`src/rtl/alu_retry_controller_pkg.sv`:
```
// -----------------------------------------------------------------------------
// alu_retry_controller_pkg
// Shared definitions for the ALU retry controller slice:
//   - ALU opcode constants driven on alu_op
//   - bit positions inside the 4-bit ALU error-flag vector
//   - FSM state encoding (also exported as a debug output)
//   - helper that packs the ALU status bits into the response flag vector
// -----------------------------------------------------------------------------
package alu_retry_controller_pkg;

  localparam int DATA_W  = 16;
  localparam int OP_W    = 4;
  localparam int EFLAG_W = 4;
  localparam int RFLAG_W = 3;

  // ALU opcodes
  localparam logic [OP_W-1:0] OP_ADD = 4'h0;
  localparam logic [OP_W-1:0] OP_SUB = 4'h1;
  localparam logic [OP_W-1:0] OP_AND = 4'h2;
  localparam logic [OP_W-1:0] OP_OR  = 4'h3;
  localparam logic [OP_W-1:0] OP_XOR = 4'h4;

  // Error-flag bit positions: {parity, residue3, residue5, carry}
  localparam int ERR_PARITY_BIT = 3;
  localparam int ERR_RES3_BIT   = 2;
  localparam int ERR_RES5_BIT   = 1;
  localparam int ERR_CARRY_BIT  = 0;

  typedef enum logic [1:0] {
    ST_IDLE  = 2'd0,
    ST_ISSUE = 2'd1,
    ST_CHECK = 2'd2,
    ST_RESP  = 2'd3
  } state_t;

  // Response flag order is {cout, zero, overflow}.
  function automatic logic [RFLAG_W-1:0] pack_flags(input logic cout,
                                                     input logic zero,
                                                     input logic overflow);
    return {cout, zero, overflow};
  endfunction

endpackage

```
`src/rtl/alu_retry_controller_if.sv`:
```
// -----------------------------------------------------------------------------
// alu_retry_controller_if
// Bundles every non-clock/reset signal of the retry controller.
//   master : the requester / ALU / response consumer side
//   slave  : the controller itself
// Handshake rule for both req_* and rsp_*: a transfer happens on a rising clk
// edge where valid and ready are both high; the offering side keeps its
// payload stable while valid is high and ready is low.
// Groups:
//   req_*   request channel (valid/ready, operands, opcode)
//   alu_*   operands out to the ALU, registered results/error status back
//   rsp_*   response channel (valid/ready, result, flags, fault, retries)
//   err_count/fault_count/last_err_flags/clr_counts  error statistics
// -----------------------------------------------------------------------------
interface alu_retry_controller_if #(
  parameter int CNT_W = 8
);
  import alu_retry_controller_pkg::*;

  logic               req_valid;
  logic               req_ready;
  logic [DATA_W-1:0]  req_a;
  logic [DATA_W-1:0]  req_b;
  logic [OP_W-1:0]    req_op;

  logic [DATA_W-1:0]  alu_a;
  logic [DATA_W-1:0]  alu_b;
  logic [OP_W-1:0]    alu_op;
  logic [DATA_W-1:0]  alu_result;
  logic               alu_cout;
  logic               alu_zero;
  logic               alu_overflow;
  logic               alu_error;
  logic [EFLAG_W-1:0] alu_err_flags;

  logic               rsp_valid;
  logic               rsp_ready;
  logic [DATA_W-1:0]  rsp_result;
  logic [RFLAG_W-1:0] rsp_flags;
  logic               rsp_fault;
  logic [1:0]         rsp_retries;

  logic [CNT_W-1:0]   err_count;
  logic [CNT_W-1:0]   fault_count;
  logic [EFLAG_W-1:0] last_err_flags;
  logic               clr_counts;

  modport master (
    output req_valid, req_a, req_b, req_op,
    output alu_result, alu_cout, alu_zero, alu_overflow, alu_error, alu_err_flags,
    output rsp_ready, clr_counts,
    input  req_ready, alu_a, alu_b, alu_op,
    input  rsp_valid, rsp_result, rsp_flags, rsp_fault, rsp_retries,
    input  err_count, fault_count, last_err_flags
  );

  modport slave (
    input  req_valid, req_a, req_b, req_op,
    input  alu_result, alu_cout, alu_zero, alu_overflow, alu_error, alu_err_flags,
    input  rsp_ready, clr_counts,
    output req_ready, alu_a, alu_b, alu_op,
    output rsp_valid, rsp_result, rsp_flags, rsp_fault, rsp_retries,
    output err_count, fault_count, last_err_flags
  );

endinterface

```
`src/rtl/alu_retry_controller_sat_counter.sv`:
```
// -----------------------------------------------------------------------------
// sat_counter
// Saturating up-counter used for the error and fault totals.
//   clk, rst_n  clock, asynchronous active-low reset
//   i_inc       count up by one (holds at all-ones)
//   i_clr       synchronous clear, wins over i_inc
//   o_count     current value
// -----------------------------------------------------------------------------
module sat_counter #(
  parameter int WIDTH = 8
) (
  input  logic             clk,
  input  logic             rst_n,
  input  logic             i_inc,
  input  logic             i_clr,
  output logic [WIDTH-1:0] o_count
);

  logic [WIDTH-1:0] r_count;

  always_ff @(posedge clk or negedge rst_n) begin
    if (!rst_n) begin
      r_count <= '0;
    end else if (i_clr) begin
      r_count <= '0;
    end else if (i_inc && (r_count != {WIDTH{1'b1}})) begin
      r_count <= r_count + WIDTH'(1);
    end
  end

  assign o_count = r_count;

endmodule

```
`src/rtl/alu_retry_controller.sv`:
```
// -----------------------------------------------------------------------------
// alu_retry_controller
// Issues one operation at a time to a fault-tolerant ALU, checks its error
// output and re-issues the same operands up to MAX_RETRY times. Once the
// retries are used up the last result is returned with rsp_fault set.
//   clk, rst_n  clock, asynchronous active-low reset
//   bus         alu_retry_controller_if.slave (request, ALU, response, stats)
//   o_state     current FSM state, for debug/observation
// Timing: ISSUE gives the ALU one cycle with stable operands, CHECK samples
// its registered outputs. Each retry is one more ISSUE/CHECK pair.
// -----------------------------------------------------------------------------
module alu_retry_controller
  import alu_retry_controller_pkg::*;
#(
  parameter int MAX_RETRY = 2,
  parameter int CNT_W     = 8
) (
  input  logic   clk,
  input  logic   rst_n,
  alu_retry_controller_if.slave bus,
  output state_t o_state
);

  localparam int RETRY_W = 2;
  localparam logic [RETRY_W-1:0] MAX_RETRY_C = RETRY_W'(MAX_RETRY);

  state_t              r_state;
  state_t              w_next_state;
  logic [RETRY_W-1:0]  r_retry_cnt;
  logic [DATA_W-1:0]   r_alu_a;
  logic [DATA_W-1:0]   r_alu_b;
  logic [OP_W-1:0]     r_alu_op;
  logic [DATA_W-1:0]   r_rsp_result;
  logic [RFLAG_W-1:0]  r_rsp_flags;
  logic                r_rsp_fault;
  logic [RETRY_W-1:0]  r_rsp_retries;
  logic [EFLAG_W-1:0]  r_last_err_flags;
  logic [CNT_W-1:0]    w_err_count;
  logic [CNT_W-1:0]    w_fault_count;

  logic w_accept;
  logic w_pass;
  logic w_retry;
  logic w_fault;
  logic w_err;

  // State register
  always_ff @(posedge clk or negedge rst_n) begin
    if (!rst_n) begin
      r_state <= ST_IDLE;
    end else begin
      r_state <= w_next_state;
    end
  end

  // Next state and per-cycle event strobes
  always_comb begin
    w_next_state = r_state;
    w_accept     = 1'b0;
    w_pass       = 1'b0;
    w_retry      = 1'b0;
    w_fault      = 1'b0;
    case (r_state)
      ST_IDLE: begin
        if (bus.req_valid) begin
          w_accept     = 1'b1;
          w_next_state = ST_ISSUE;
        end
      end
      ST_ISSUE: begin
        w_next_state = ST_CHECK;
      end
      ST_CHECK: begin
        if (!bus.alu_error) begin
          w_pass       = 1'b1;
          w_next_state = ST_RESP;
        end else if (r_retry_cnt < MAX_RETRY_C) begin
          w_retry      = 1'b1;
          w_next_state = ST_ISSUE;
        end else begin
          w_fault      = 1'b1;
          w_next_state = ST_RESP;
        end
      end
      ST_RESP: begin
        // Returning to IDLE first is what blocks acceptance in the exit cycle.
        if (bus.rsp_ready) begin
          w_next_state = ST_IDLE;
        end
      end
      default: begin
        w_next_state = ST_IDLE;
      end
    endcase
  end

  assign w_err = w_retry | w_fault;

  // Operand capture, retry bookkeeping and response registers. Operands are
  // only loaded on accept, so they stay fixed across every re-issue.
  always_ff @(posedge clk or negedge rst_n) begin
    if (!rst_n) begin
      r_alu_a       <= '0;
      r_alu_b       <= '0;
      r_alu_op      <= '0;
      r_retry_cnt   <= '0;
      r_rsp_result  <= '0;
      r_rsp_flags   <= '0;
      r_rsp_fault   <= 1'b0;
      r_rsp_retries <= '0;
    end else begin
      if (w_accept) begin
        r_alu_a     <= bus.req_a;
        r_alu_b     <= bus.req_b;
        r_alu_op    <= bus.req_op;
        r_retry_cnt <= '0;
      end else if (w_retry) begin
        r_retry_cnt <= r_retry_cnt + RETRY_W'(1);
      end
      if (w_pass || w_fault) begin
        r_rsp_result  <= bus.alu_result;
        r_rsp_flags   <= pack_flags(bus.alu_cout, bus.alu_zero, bus.alu_overflow);
        r_rsp_fault   <= w_fault;
        r_rsp_retries <= r_retry_cnt;
      end
    end
  end

  // Last error flags share the counters' clear, which wins over a new error.
  always_ff @(posedge clk or negedge rst_n) begin
    if (!rst_n) begin
      r_last_err_flags <= '0;
    end else if (bus.clr_counts) begin
      r_last_err_flags <= '0;
    end else if (w_err) begin
      r_last_err_flags <= bus.alu_err_flags;
    end
  end

  sat_counter #(.WIDTH(CNT_W)) u_err_cnt (
    .clk     (clk),
    .rst_n   (rst_n),
    .i_inc   (w_err),
    .i_clr   (bus.clr_counts),
    .o_count (w_err_count)
  );

  sat_counter #(.WIDTH(CNT_W)) u_fault_cnt (
    .clk     (clk),
    .rst_n   (rst_n),
    .i_inc   (w_fault),
    .i_clr   (bus.clr_counts),
    .o_count (w_fault_count)
  );

  assign bus.req_ready      = (r_state == ST_IDLE);
  assign bus.rsp_valid      = (r_state == ST_RESP);
  assign bus.alu_a          = r_alu_a;
  assign bus.alu_b          = r_alu_b;
  assign bus.alu_op         = r_alu_op;
  assign bus.rsp_result     = r_rsp_result;
  assign bus.rsp_flags      = r_rsp_flags;
  assign bus.rsp_fault      = r_rsp_fault;
  assign bus.rsp_retries    = r_rsp_retries;
  assign bus.err_count      = w_err_count;
  assign bus.fault_count    = w_fault_count;
  assign bus.last_err_flags = r_last_err_flags;
  assign o_state            = r_state;

endmodule

```
`src/flat_wrapper.sv`:
```
// flat-port wrapper written by rule: the top's interface ports become plain ports
module alu_retry_controller_flat import alu_retry_controller_pkg::*;
#(
  parameter int MAX_RETRY = 2,
  parameter int CNT_W     = 8
)
  (clk, rst_n, o_state, bus_req_valid, bus_req_a, bus_req_b, bus_req_op, bus_alu_result, bus_alu_cout, bus_alu_zero, bus_alu_overflow, bus_alu_error, bus_alu_err_flags, bus_rsp_ready, bus_clr_counts, bus_req_ready, bus_alu_a, bus_alu_b, bus_alu_op, bus_rsp_valid, bus_rsp_result, bus_rsp_flags, bus_rsp_fault, bus_rsp_retries, bus_err_count, bus_fault_count, bus_last_err_flags);
  alu_retry_controller_if #(.CNT_W(CNT_W)) bus_i ();
  input  logic clk;
  input  logic rst_n;
  output state_t o_state;
  input wire logic [$bits(bus_i.req_valid)-1:0] bus_req_valid;
  input wire logic [$bits(bus_i.req_a)-1:0] bus_req_a;
  input wire logic [$bits(bus_i.req_b)-1:0] bus_req_b;
  input wire logic [$bits(bus_i.req_op)-1:0] bus_req_op;
  input wire logic [$bits(bus_i.alu_result)-1:0] bus_alu_result;
  input wire logic [$bits(bus_i.alu_cout)-1:0] bus_alu_cout;
  input wire logic [$bits(bus_i.alu_zero)-1:0] bus_alu_zero;
  input wire logic [$bits(bus_i.alu_overflow)-1:0] bus_alu_overflow;
  input wire logic [$bits(bus_i.alu_error)-1:0] bus_alu_error;
  input wire logic [$bits(bus_i.alu_err_flags)-1:0] bus_alu_err_flags;
  input wire logic [$bits(bus_i.rsp_ready)-1:0] bus_rsp_ready;
  input wire logic [$bits(bus_i.clr_counts)-1:0] bus_clr_counts;
  output wire logic [$bits(bus_i.req_ready)-1:0] bus_req_ready;
  output wire logic [$bits(bus_i.alu_a)-1:0] bus_alu_a;
  output wire logic [$bits(bus_i.alu_b)-1:0] bus_alu_b;
  output wire logic [$bits(bus_i.alu_op)-1:0] bus_alu_op;
  output wire logic [$bits(bus_i.rsp_valid)-1:0] bus_rsp_valid;
  output wire logic [$bits(bus_i.rsp_result)-1:0] bus_rsp_result;
  output wire logic [$bits(bus_i.rsp_flags)-1:0] bus_rsp_flags;
  output wire logic [$bits(bus_i.rsp_fault)-1:0] bus_rsp_fault;
  output wire logic [$bits(bus_i.rsp_retries)-1:0] bus_rsp_retries;
  output wire logic [$bits(bus_i.err_count)-1:0] bus_err_count;
  output wire logic [$bits(bus_i.fault_count)-1:0] bus_fault_count;
  output wire logic [$bits(bus_i.last_err_flags)-1:0] bus_last_err_flags;
  assign bus_i.req_valid = bus_req_valid;
  assign bus_i.req_a = bus_req_a;
  assign bus_i.req_b = bus_req_b;
  assign bus_i.req_op = bus_req_op;
  assign bus_i.alu_result = bus_alu_result;
  assign bus_i.alu_cout = bus_alu_cout;
  assign bus_i.alu_zero = bus_alu_zero;
  assign bus_i.alu_overflow = bus_alu_overflow;
  assign bus_i.alu_error = bus_alu_error;
  assign bus_i.alu_err_flags = bus_alu_err_flags;
  assign bus_i.rsp_ready = bus_rsp_ready;
  assign bus_i.clr_counts = bus_clr_counts;
  assign bus_req_ready = bus_i.req_ready;
  assign bus_alu_a = bus_i.alu_a;
  assign bus_alu_b = bus_i.alu_b;
  assign bus_alu_op = bus_i.alu_op;
  assign bus_rsp_valid = bus_i.rsp_valid;
  assign bus_rsp_result = bus_i.rsp_result;
  assign bus_rsp_flags = bus_i.rsp_flags;
  assign bus_rsp_fault = bus_i.rsp_fault;
  assign bus_rsp_retries = bus_i.rsp_retries;
  assign bus_err_count = bus_i.err_count;
  assign bus_fault_count = bus_i.fault_count;
  assign bus_last_err_flags = bus_i.last_err_flags;
  alu_retry_controller #(.MAX_RETRY(MAX_RETRY), .CNT_W(CNT_W)) u_core (.clk(clk), .rst_n(rst_n), .bus(bus_i), .o_state(o_state));
endmodule
```
`config.mk`:
```
export PLATFORM = ihp-sg13g2
export DESIGN_NAME = alu_retry_controller_flat
export DESIGN_NICKNAME = d
export VERILOG_FILES = /design/src/rtl/alu_retry_controller_pkg.sv /design/src/rtl/alu_retry_controller_if.sv /design/src/rtl/alu_retry_controller_sat_counter.sv /design/src/rtl/alu_retry_controller.sv /design/src/flat_wrapper.sv
export SDC_FILE = /design/constraint.sdc
export NUM_CORES = 1
export LEC_CHECK = 0
export BUFFER_PORTS_ARGS = -buffer_cell sg13g2_buf_2
export CAP_MARGIN = 40
export CORE_MARGIN = 20
export CORE_UTILIZATION = 41
export DETAILED_ROUTE_END_ITERATION = 12
export PLACE_DENSITY = 0.69
export SLEW_MARGIN = 15
export SYNTH_ARGS = -nofsm -noshare
export SYNTH_HDL_FRONTEND = slang
export SYNTH_SLANG_ARGS = --single-unit
```
`constraint.sdc`:
```
create_clock -name clk -period 2.5 [get_ports clk]
set_clock_uncertainty 0.05 [all_clocks]
set_input_delay 0.5 -clock clk [delete_from_list [all_inputs] [get_ports clk]]
set_output_delay 0.5 -clock clk [all_outputs]
set_load 0.005 [all_outputs]
```
==> results of run 1 <==
stage by stage:
step	instance area, um^2	worst slack [ns]
2_1_floorplan	6220	1.23
3_3_place_gp	7640	0.859
3_5_place_dp	7640	0.791
4_1_cts	8110	0.873
5_1_grt	8110	0.726
6_report	8110	0.888
state kept, by name, summed over array words and instances, names as in the netlist:
signal                      count
u_core.u_fault_cnt.o_count      8
u_core.r_retry_cnt              2
u_core.bus.alu_a               16
u_core.u_err_cnt.o_count        8
u_core.bus.rsp_fault            1
u_core.bus.alu_op               4
u_core.bus.rsp_flags            3
u_core.bus.rsp_result          16
u_core.bus.alu_b               16
u_core.o_state                  2
u_core.bus.last_err_flags       4
u_core.bus.rsp_retries          2
worst min-delay path by stage:
stage	from	end	cells after the start
3_5_place_dp	u_core.bus.rsp_retries[1]	u_core.bus.rsp_retries[1]	2
2_1_floorplan	u_core.bus.rsp_fault	u_core.bus.rsp_fault	2
5_1_grt	u_core.bus.last_err_flags[3]	u_core.bus.last_err_flags[3]	2
6_report	u_core.bus.rsp_retries[1]	u_core.bus.rsp_retries[1]	2
4_1_cts	u_core.bus.rsp_retries[1]	u_core.bus.rsp_retries[1]	2
3_3_place_gp	u_core.bus.rsp_fault	u_core.bus.rsp_fault	2
final cells by class:
type	count	area, um^2
clock buffer	17	392
clock inverter	14	76.2
fill	768	6290
inverter	12	65.3
multi-input combinational	159	2030
sequential	82	4020
timing repair buffer	173	1520
cells by family after synthesis:
logic type | count (synthesis) | share of synthesized area (%)
xor gates and xnor gates | 1 | 0.233
and+or+nand+nor | 79 | 12.1
buffers and inverters | 21 | 2.74
AOI/OAI and AO/OA | 19 | 2.89
muxes | 60 | 17.5
DFF | 82 | 64.6
where the power goes:
group          switching, mW  internal [mW]  total, mW
clock network          0.343          0.498      0.842
logic                  0.373          0.639       1.01
registers              0.173           2.47       2.64
worst max-delay path, stage by stage (launching register included):
cell and delay (ns):
dfrbpq_1 0.21, buf_1 0.13, nand2b_1 0.12, a21oi_1 0.38
buf_1 0.19, buf_1 0.22, mux2_1 0.21
layout by cell type (no fill, tap or decap):
master,instances
nand4_1,3
buf_1,25
mux2_1,60
nor4_1,1
nand2b_1,2
dfrbpq_1,82
nor3_2,2
xor2_1,1
a21oi_1,13
and3_1,3
a22oi_1,2
nand3_1,2
and2_1,5
nand2_1,17
nor2_2,2
buf_4,1
nor3_1,12
inv_1,26
and4_1,4
buf_2,148
nor2_1,17
nor2b_1,3
nor4_2,2
o21ai_1,3
or3_1,1
nand3b_1,2
or2_2,1
buf_8,16
a21o_1,1
routing by layer:
metal / up-vias / GRT usage [%] / wire length [um]
Metal4: 0 / 0 / 38
Metal2: 1080 / 15.9 / 6800
Metal3: 10 / 11.2 / 6030
Metal1: 1361 / - / -
Metal5: - / 0 / 0
==> flow_summary.toml, run 1 <==
[clocking]
cts_root_buffer = "buf_4"
tritoncts_num_sinks = 82
worst_skew_pair.late_latency_ns = 0.32
cts-htree-levels = 4
clock_tree.buffer_depth = 2
post_cts_clock_slew_at_the_launch_and_capture_registers_of_the_worst_setup_and_hold_paths_ns = 0.03
numCtsBuffers = 17
cts_hold_buffers = 0
tritoncts = "done"
post-cts-setup-buffers = 0
cts.repair.resized = 0

[placement]
finalWeightedCongestion = 0.592
portBuffers = 146
placedCellCount = 426
hpwl_um = 10500

[synthesis]
post_synth_instance_area_um2 = 6220
synthCells = 262
synth_top_cells_by_count = "82 x dfrbpq_1, 60 x mux2_1, 17 x nand2_1, 17 x nor2_1, 13 x a21oi_1"
synth-seq-area-share_pct = 64.6
synth_warnings = 1
synth_fp_nets = 327
synthesis.area_per_instance_um2 = 23.7
yosys.area.top_type_share_pct = 64.6
yosysMostFrequentCell = "dfrbpq_1"
cell_type_contributing_the_most_total_cell_area_after_synthesis = "dfrbpq_1"
ys_seq_elements = 82
synth_cell_types = 28
post_synth_main_area_contributors = "dfrbpq_1 65%, mux2_1 17%, nand2_1 2.0%"
most_frequently_used_flop_master_after_synthesis = "dfrbpq_1"

[die]
core.rowCount = 31
die_w_um = 163
die-height_um = 163
start_util_pct = 43.2
core_area_um2 = 14400
design.die.area_um2 = 26600
boundaryPins = 147
tapCellCount = 0

[global_routing]
grtUsageTotal_pct = 6.65
grt_pass1_wl_um = 19500
largest_net_degree_at_the_start_of_global_routing = 17
via_count_of_the_first_global_routing_pass = 2815
grt.overflow.total = 0
antenna_found_initial = 0

[power_and_ir_drop]
peakVddDrop_uv = 6850
fin_total_pwr_mw = 4.50
power_density_nw_per_um2 = 555
static_leakage_nw = 447

[final_layout]
non_filler_cells_in_the_finished_layout = 457
post_route_cells_drive_above_1_share_pct = 37.6
num-nets-final = 510
finish.utilization_pct = 56.3
syn_to_final_growth_pct = 30.3
num_antenna_cells = 0

[routing]
detailroute.via_count = 2451
dr.first_iter.drc_count = 95
wl_um = 12900
antenna_left = 0
route.detailed.drc = 0
detailedRoute.firstPassIterationCount = 4
route.detailed.vias_per_inst = 5.36
detail_route.wl_per_cell_um = 28.2

[worst_setup_path]
timing.reg2reg.worst_path_depth = 6
timing.rr.start = "u_core.o_state[1]"
crit_end = "u_core.bus.rsp_flags[0]"
critical_path_start_end_classification = "flip-flop to flip-flop"
timing.critical_path.fanout_max = 8
worstPathArrival_ns = 1.77
timing.rr.end = "u_core.bus.rsp_flags[0]"
crit_path_end_kind = "flip-flop"
regToRegSetupSlack_ns = 0.89
worstSetupStartpointType = "flip-flop"
worstPathRequired_ns = 2.66
cp_startpoint = "u_core.o_state[1]"

[min_path]
hp_class = "flip-flop to flip-flop"

[flow_run]
maxCapViolCount = 0

[sta]
drv_slew = 0
setup_viol_count_final = 0
tightest_hold_margin_ns = 0.245
final_period_minus_worst_setup_slack_ns = 1.61
post-route-period-util_pct = 64.5
setup_total_negative_slack_ns = 0
rsz_0062_raised_after_global_routing = "false"
max_slew.worst_pin.slew_ns = 0.445
achievable-frequency_ghz = 0.620
timing.slew.headroom_pct = 82.3
drv_fanout = 1
hold_viol_final = 0

[run_status]
run_status = "finished, violations left"
failing_checks = "fanout limit"
No activity file was read; power rests on OpenSTA's default activity.
==> run 2: changes to the inputs <==
Clock period 2.5 ns to 1.55 ns, I/O delays scaled along.
==> flow_summary.toml, run 2 (synthesized netlist as in run 1, its figures left out) <==
[clocking]
tritoncts = "done"
tritoncts_num_sinks = 82
post-cts-setup-buffers = 0
cts.repair.resized = 0
numCtsBuffers = 17
post_cts_clock_slew_at_the_launch_and_capture_registers_of_the_worst_setup_and_hold_paths_ns = 0.03
cts_root_buffer = "buf_4"
clock_tree.buffer_depth = 2
cts-htree-levels = 4
cts_hold_buffers = 0
worst_skew_pair.late_latency_ns = 0.33

[die]
boundaryPins = 147
die_w_um = 163
die-height_um = 163
design.die.area_um2 = 26600
core.rowCount = 31
tapCellCount = 0
start_util_pct = 43.2
core_area_um2 = 14400

[power_and_ir_drop]
static_leakage_nw = 449
power_density_nw_per_um2 = 892
switching_share_pct = 20.0
clock_network_power_share_pct = 18.7
power.internal_mw = 5.84
peakVddDrop_uv = 9750
pwr-share-comb_pct = 22.6
switching_power_mw = 1.46
seqPwrFrac_pct = 58.6
fin_total_pwr_mw = 7.30

[sta]
hold_viol_final = 0
setup_total_negative_slack_ns = 0
post-route-period-util_pct = 82.0
drv_slew = 0
final_period_minus_worst_setup_slack_ns = 1.27
drv_fanout = 1
setup_viol_count_final = 0
achievable-frequency_ghz = 0.787
postLayoutSetupSlackWorst_ns = 0.279
tightest_hold_margin_ns = 0.0903
max_slew.worst_pin.slew_ns = 0.323
rsz_0062_raised_after_global_routing = "false"
timing.slew.headroom_pct = 87.1

[worst_setup_path]
critical_path_start_end_classification = "flip-flop to flip-flop"
worstPathArrival_ns = 1.43
timing.critical_path.fanout_max = 8
cp_startpoint = "u_core.o_state[0]"
timing.rr.start = "u_core.o_state[0]"
worstSetupStartpointType = "flip-flop"
critical_path.cell_chain = "nand2b_1 -> a21oi_1 -> buf_2 -> mux2_1"
crit_path_end_kind = "flip-flop"
worstPathRequired_ns = 1.71
slowest_stage = "a21oi_1"
critical_path.max_stage_delay_ns = 0.29

[final_layout]
final_cell_mix = "154 x buf_2, 82 x dfrbpq_1, 60 x mux2_1, 26 x inv_1, 25 x buf_1"
finish.utilization_pct = 56.8
final_cell_area_um2 = 8180
num-nets-final = 517
num-fill-cells = 742
layout_commonest_cell = "buf_2"
post_route_cells_drive_above_1_share_pct = 38.6
syn_to_final_growth_pct = 31.4
non_filler_cells_in_the_finished_layout = 464
num_antenna_cells = 0
seq_area_um2 = 4020
multi_input_area_um2 = 2030

[min_path]
timing.hold.worst.start = "bus_req_valid"
hp_class = "primary input to flip-flop"

[flow_run]
maxCapViolCount = 0

[global_routing]
antenna_found_initial = 0
via_count_of_the_first_global_routing_pass = 2810
grtUsageTotal_pct = 6.90
grt.overflow.total = 0
largest_net_degree_at_the_start_of_global_routing = 17
grt_pass1_wl_um = 20000

[routing]
detailedRoute.firstPassIterationCount = 4
detail_route.wl_per_cell_um = 28.4
detailroute.via_count = 2536
dr.first_iter.drc_count = 107
route.detailed.drc = 0
wl_um = 13200
antenna_left = 0
route.detailed.vias_per_inst = 5.47

[placement]
portBuffers = 146
placedCellCount = 433
placed_cell_area_um2 = 7710
hpwl_um = 10800
dpl_ws_ns = 0.244
finalWeightedCongestion = 0.585

[run_status]
run_status = "finished, violations left"
failing_checks = "fanout limit"
==> run 2: cell count changes in the layout (fill, tap and decap cells not counted), sizes merged <==
cell,before,now
buf,190,197
==> run 2: final timing paths <==
check | endpoint | depth (start not counted) | slack (ns)
hold reg to reg | u_core.bus.rsp_fault | 2 | 0.25
max in group asynchronous | u_core.bus.alu_op[2] | 3 | 0.87
hold / removal | u_core.r_retry_cnt[1] | 2 | 0.09
setup / recovery | u_core.bus.rsp_result[8] | 4 | 0.28
setup reg to reg | u_core.bus.rsp_result[8] | 4 | 0.28
min in group asynchronous | u_core.bus.alu_a[10] | 1 | 0.14
==> run 2: worst max-delay path, delay by kind of cell (launching register included) <==
kind / cells / cell delay, ns
compound gates: 1 / 0.29
buf+inv: 1 / 0.24
mux: 1 / 0.19
simple gates: 1 / 0.15
flops: 1 / 0.23
==> run 2: cell type report <==
class,instances,share of cell area (%)
Inverter,12,0.799
Timing Repair Buffer,180,19.5
Clock buffer,17,4.79
Sequential cell,82,49.1
Clock inverter,14,0.932
Multi-Input combinational cell,159,24.9
==> run 2: power groups by stage <==
stage	combinational (mW)	sequential, mW	clock [mW]
after floorplan	0.794	4.27	0
after global placement	1.69	4.30	0
after detailed placement	1.71	4.30	0
after CTS	1.70	4.29	1.40
after global routing	1.82	4.35	1.48
final	1.65	4.28	1.37
==> run 2: routing by layer <==
layer / wire (um) / track usage [%] / vias to the layer above / part of all wire (%)
Metal5: 0 / 0 / - / 0
Metal4: 109 / 0 / 0 / 0.83
Metal3: 6180 / 11.4 / 22 / 47
Metal2: 6880 / 16.8 / 1141 / 52
Metal1: - / - / 1373 / -
==> run 3: changes to the inputs <==
Settings changed: PLACE_DENSITY 0.69 to 0.72.
Clock period 1.55 ns to 1 ns, I/O delays scaled along.
==> flow_summary.toml, run 3 (synthesized netlist as in run 1, its figures left out) <==
[placement]
dpl_ws_ns = -0.120
hpwl_um = 11300
finalWeightedCongestion = 0.601
placed_cell_area_um2 = 8060
portBuffers = 146

[routing]
route.detailed.vias_per_inst = 5.48
detail_route.wl_per_cell_um = 29.4
route.detailed.drc = 0
detailedRoute.firstPassIterationCount = 4
wirelength_metal2_um = 9300
wl_um = 16300
metal3_wirelength_um = 6670
antenna_left = 0
detailroute.via_count = 3040
dr.first_iter.drc_count = 144
route.metal4.wl_um = 357

[clocking]
post_cts_clock_slew_at_the_launch_and_capture_registers_of_the_worst_setup_and_hold_paths_ns = 0.03
numCtsBuffers = 17
clock_tree.buffer_depth = 2
worst_skew_pair.late_latency_ns = 0.33
tritoncts = "done"
tritoncts_num_sinks = 82
cts_root_buffer = "buf_4"
cts-htree-levels = 4

[power_and_ir_drop]
static_leakage_nw = 383
peakVddDrop_uv = 20900
power_density_nw_per_um2 = 1240

[worst_setup_path]
timing.rr.start = "u_core.o_state[1]"
crit_path_end_kind = "flip-flop"
worstSetupStartpointType = "flip-flop"
worstPathRequired_ns = 1.16
top_cell_by_count_worst_path = "nand3b_1"
worstPathArrival_ns = 1.24
critical_path.max_stage_delay_ns = 0.21
critical_path_start_end_classification = "flip-flop to flip-flop"
timing.critical_path.fanout_max = 5
critical_path.cell_chain = "nand3b_1 -> buf_8 -> buf_1 -> buf_2 -> nor2_2 -> nand3b_1 -> mux2_1"
slowest_stage = "dfrbpq_2"
cp_startpoint = "u_core.o_state[1]"

[global_routing]
grt.overflow.total = 0
grt-busiest-layer = "Metal2"
grtUsageTotal_pct = 7.37
antenna_found_initial = 0
use_metal4_pct = 0.241
grt_pass1_wl_um = 21600
largest_net_degree_at_the_start_of_global_routing = 17
global_route.usage.metal2_pct = 17.9
global_route.usage.metal3_pct = 12.0
via_count_of_the_first_global_routing_pass = 3111

[min_path]
timing.hold.worst.start = "bus_alu_result[7]"
hp_class = "primary input to flip-flop"

[sta]
hold_viol_final = 0
setup_viol_count_final = 36
timing.slew.headroom_pct = 92.1
final_period_minus_worst_setup_slack_ns = 1.08
post-route-period-util_pct = 108
max_slew.worst_pin.slew_ns = 0.197
rsz_0062_raised_after_global_routing = "true"
postLayoutSetupSlackWorst_ns = -0.0826
drv_slew = 0
drv_fanout = 1
achievable-frequency_ghz = 0.924

[final_layout]
finish.utilization_pct = 69.0
post_route_cells_drive_above_1_share_pct = 44.0
num-nets-final = 608
syn_to_final_growth_pct = 59.7
layout_commonest_cell = "buf_2"
final_cell_area_um2 = 9940
num_antenna_cells = 0
final_cell_mix = "168 x buf_2, 77 x dfrbpq_1, 60 x mux2_1, 54 x dlygate4sd3_1, 34 x buf_8"

[die]
tapCellCount = 0
die_w_um = 163
design.die.area_um2 = 26600
die-height_um = 163
core.rowCount = 31
boundaryPins = 147
start_util_pct = 43.2
core_area_um2 = 14400

[flow_run]
maxCapViolCount = 0

[run_status]
failing_checks = "fanout limit, setup timing"
run_status = "finished, violations left"
[run 3: final cells by class]
type / instances / area (um^2)
fill: 619 / 4460
inverter: 12 / 65.3
clock inverter: 14 / 76.2
sequential: 82 / 4030
multi-input combinational: 159 / 2170
clock buffer: 17 / 392
timing repair buffer: 271 / 3210
[run 3: what timing repair did]
action / CTS / global route
hold endpoints to repair: 17 / 37
setup endpoints to repair: 36 / 85
hold buffers: 17 / 37
setup buffers: 7 / 11
resized for setup: 21 / 41
pin swaps: 13 / 21
[run 3: worst paths after layout]
path                            slack (ns)  cells after the start                       endpoint
worst max-delay path                 -0.08                      7  u_core.u_fault_cnt.o_count[1]
worst min-delay path                  0.02                      2       u_core.bus.rsp_result[7]
worst max register to register       -0.08                      7  u_core.u_fault_cnt.o_count[1]
worst min register to register        0.26                      2           u_core.bus.rsp_fault
max in group asynchronous             0.54                      3       u_core.bus.rsp_result[6]
min in group asynchronous             0.14                      2        u_core.bus.rsp_flags[2]
[run 3: layer usage]
metal | vias up | part of all wire [%]
Metal5 | - | 0
Metal4 | 0 | 2.2
Metal3 | 58 | 41
Metal2 | 1422 | 57
Metal1 | 1560 | -
[run 3: stage by stage]
step / total power [mW] / hold WS [ns] / std cells / TNS (ns)
2_1_floorplan: 7.86 / 0.221 / 262 / 0
3_3_place_gp: 9.53 / 0.230 / 454 / -0.498
3_5_place_dp: 9.60 / 0.234 / 454 / -0.858
4_1_cts: 12.0 / 0.0000237 / 509 / -0.497
5_1_grt: 12.8 / 0.00101 / 555 / -4.01
6_report: 12.3 / 0.0175 / 555 / -1.05
[run 3: critical path: cells and delay by family (launching register included)]
kind | cells | cell delay, ns
buffers and inverters | 3 | 0.26
multiplexers | 1 | 0.14
AND/OR/NAND/NOR | 3 | 0.30
flip-flops | 1 | 0.21
[run 3: report_power, final]
group          internal, mW  switching, mW  total [mW]
combinational          2.26           1.23        3.48
sequential             6.19          0.482        6.67
clock                  1.25          0.880        2.13
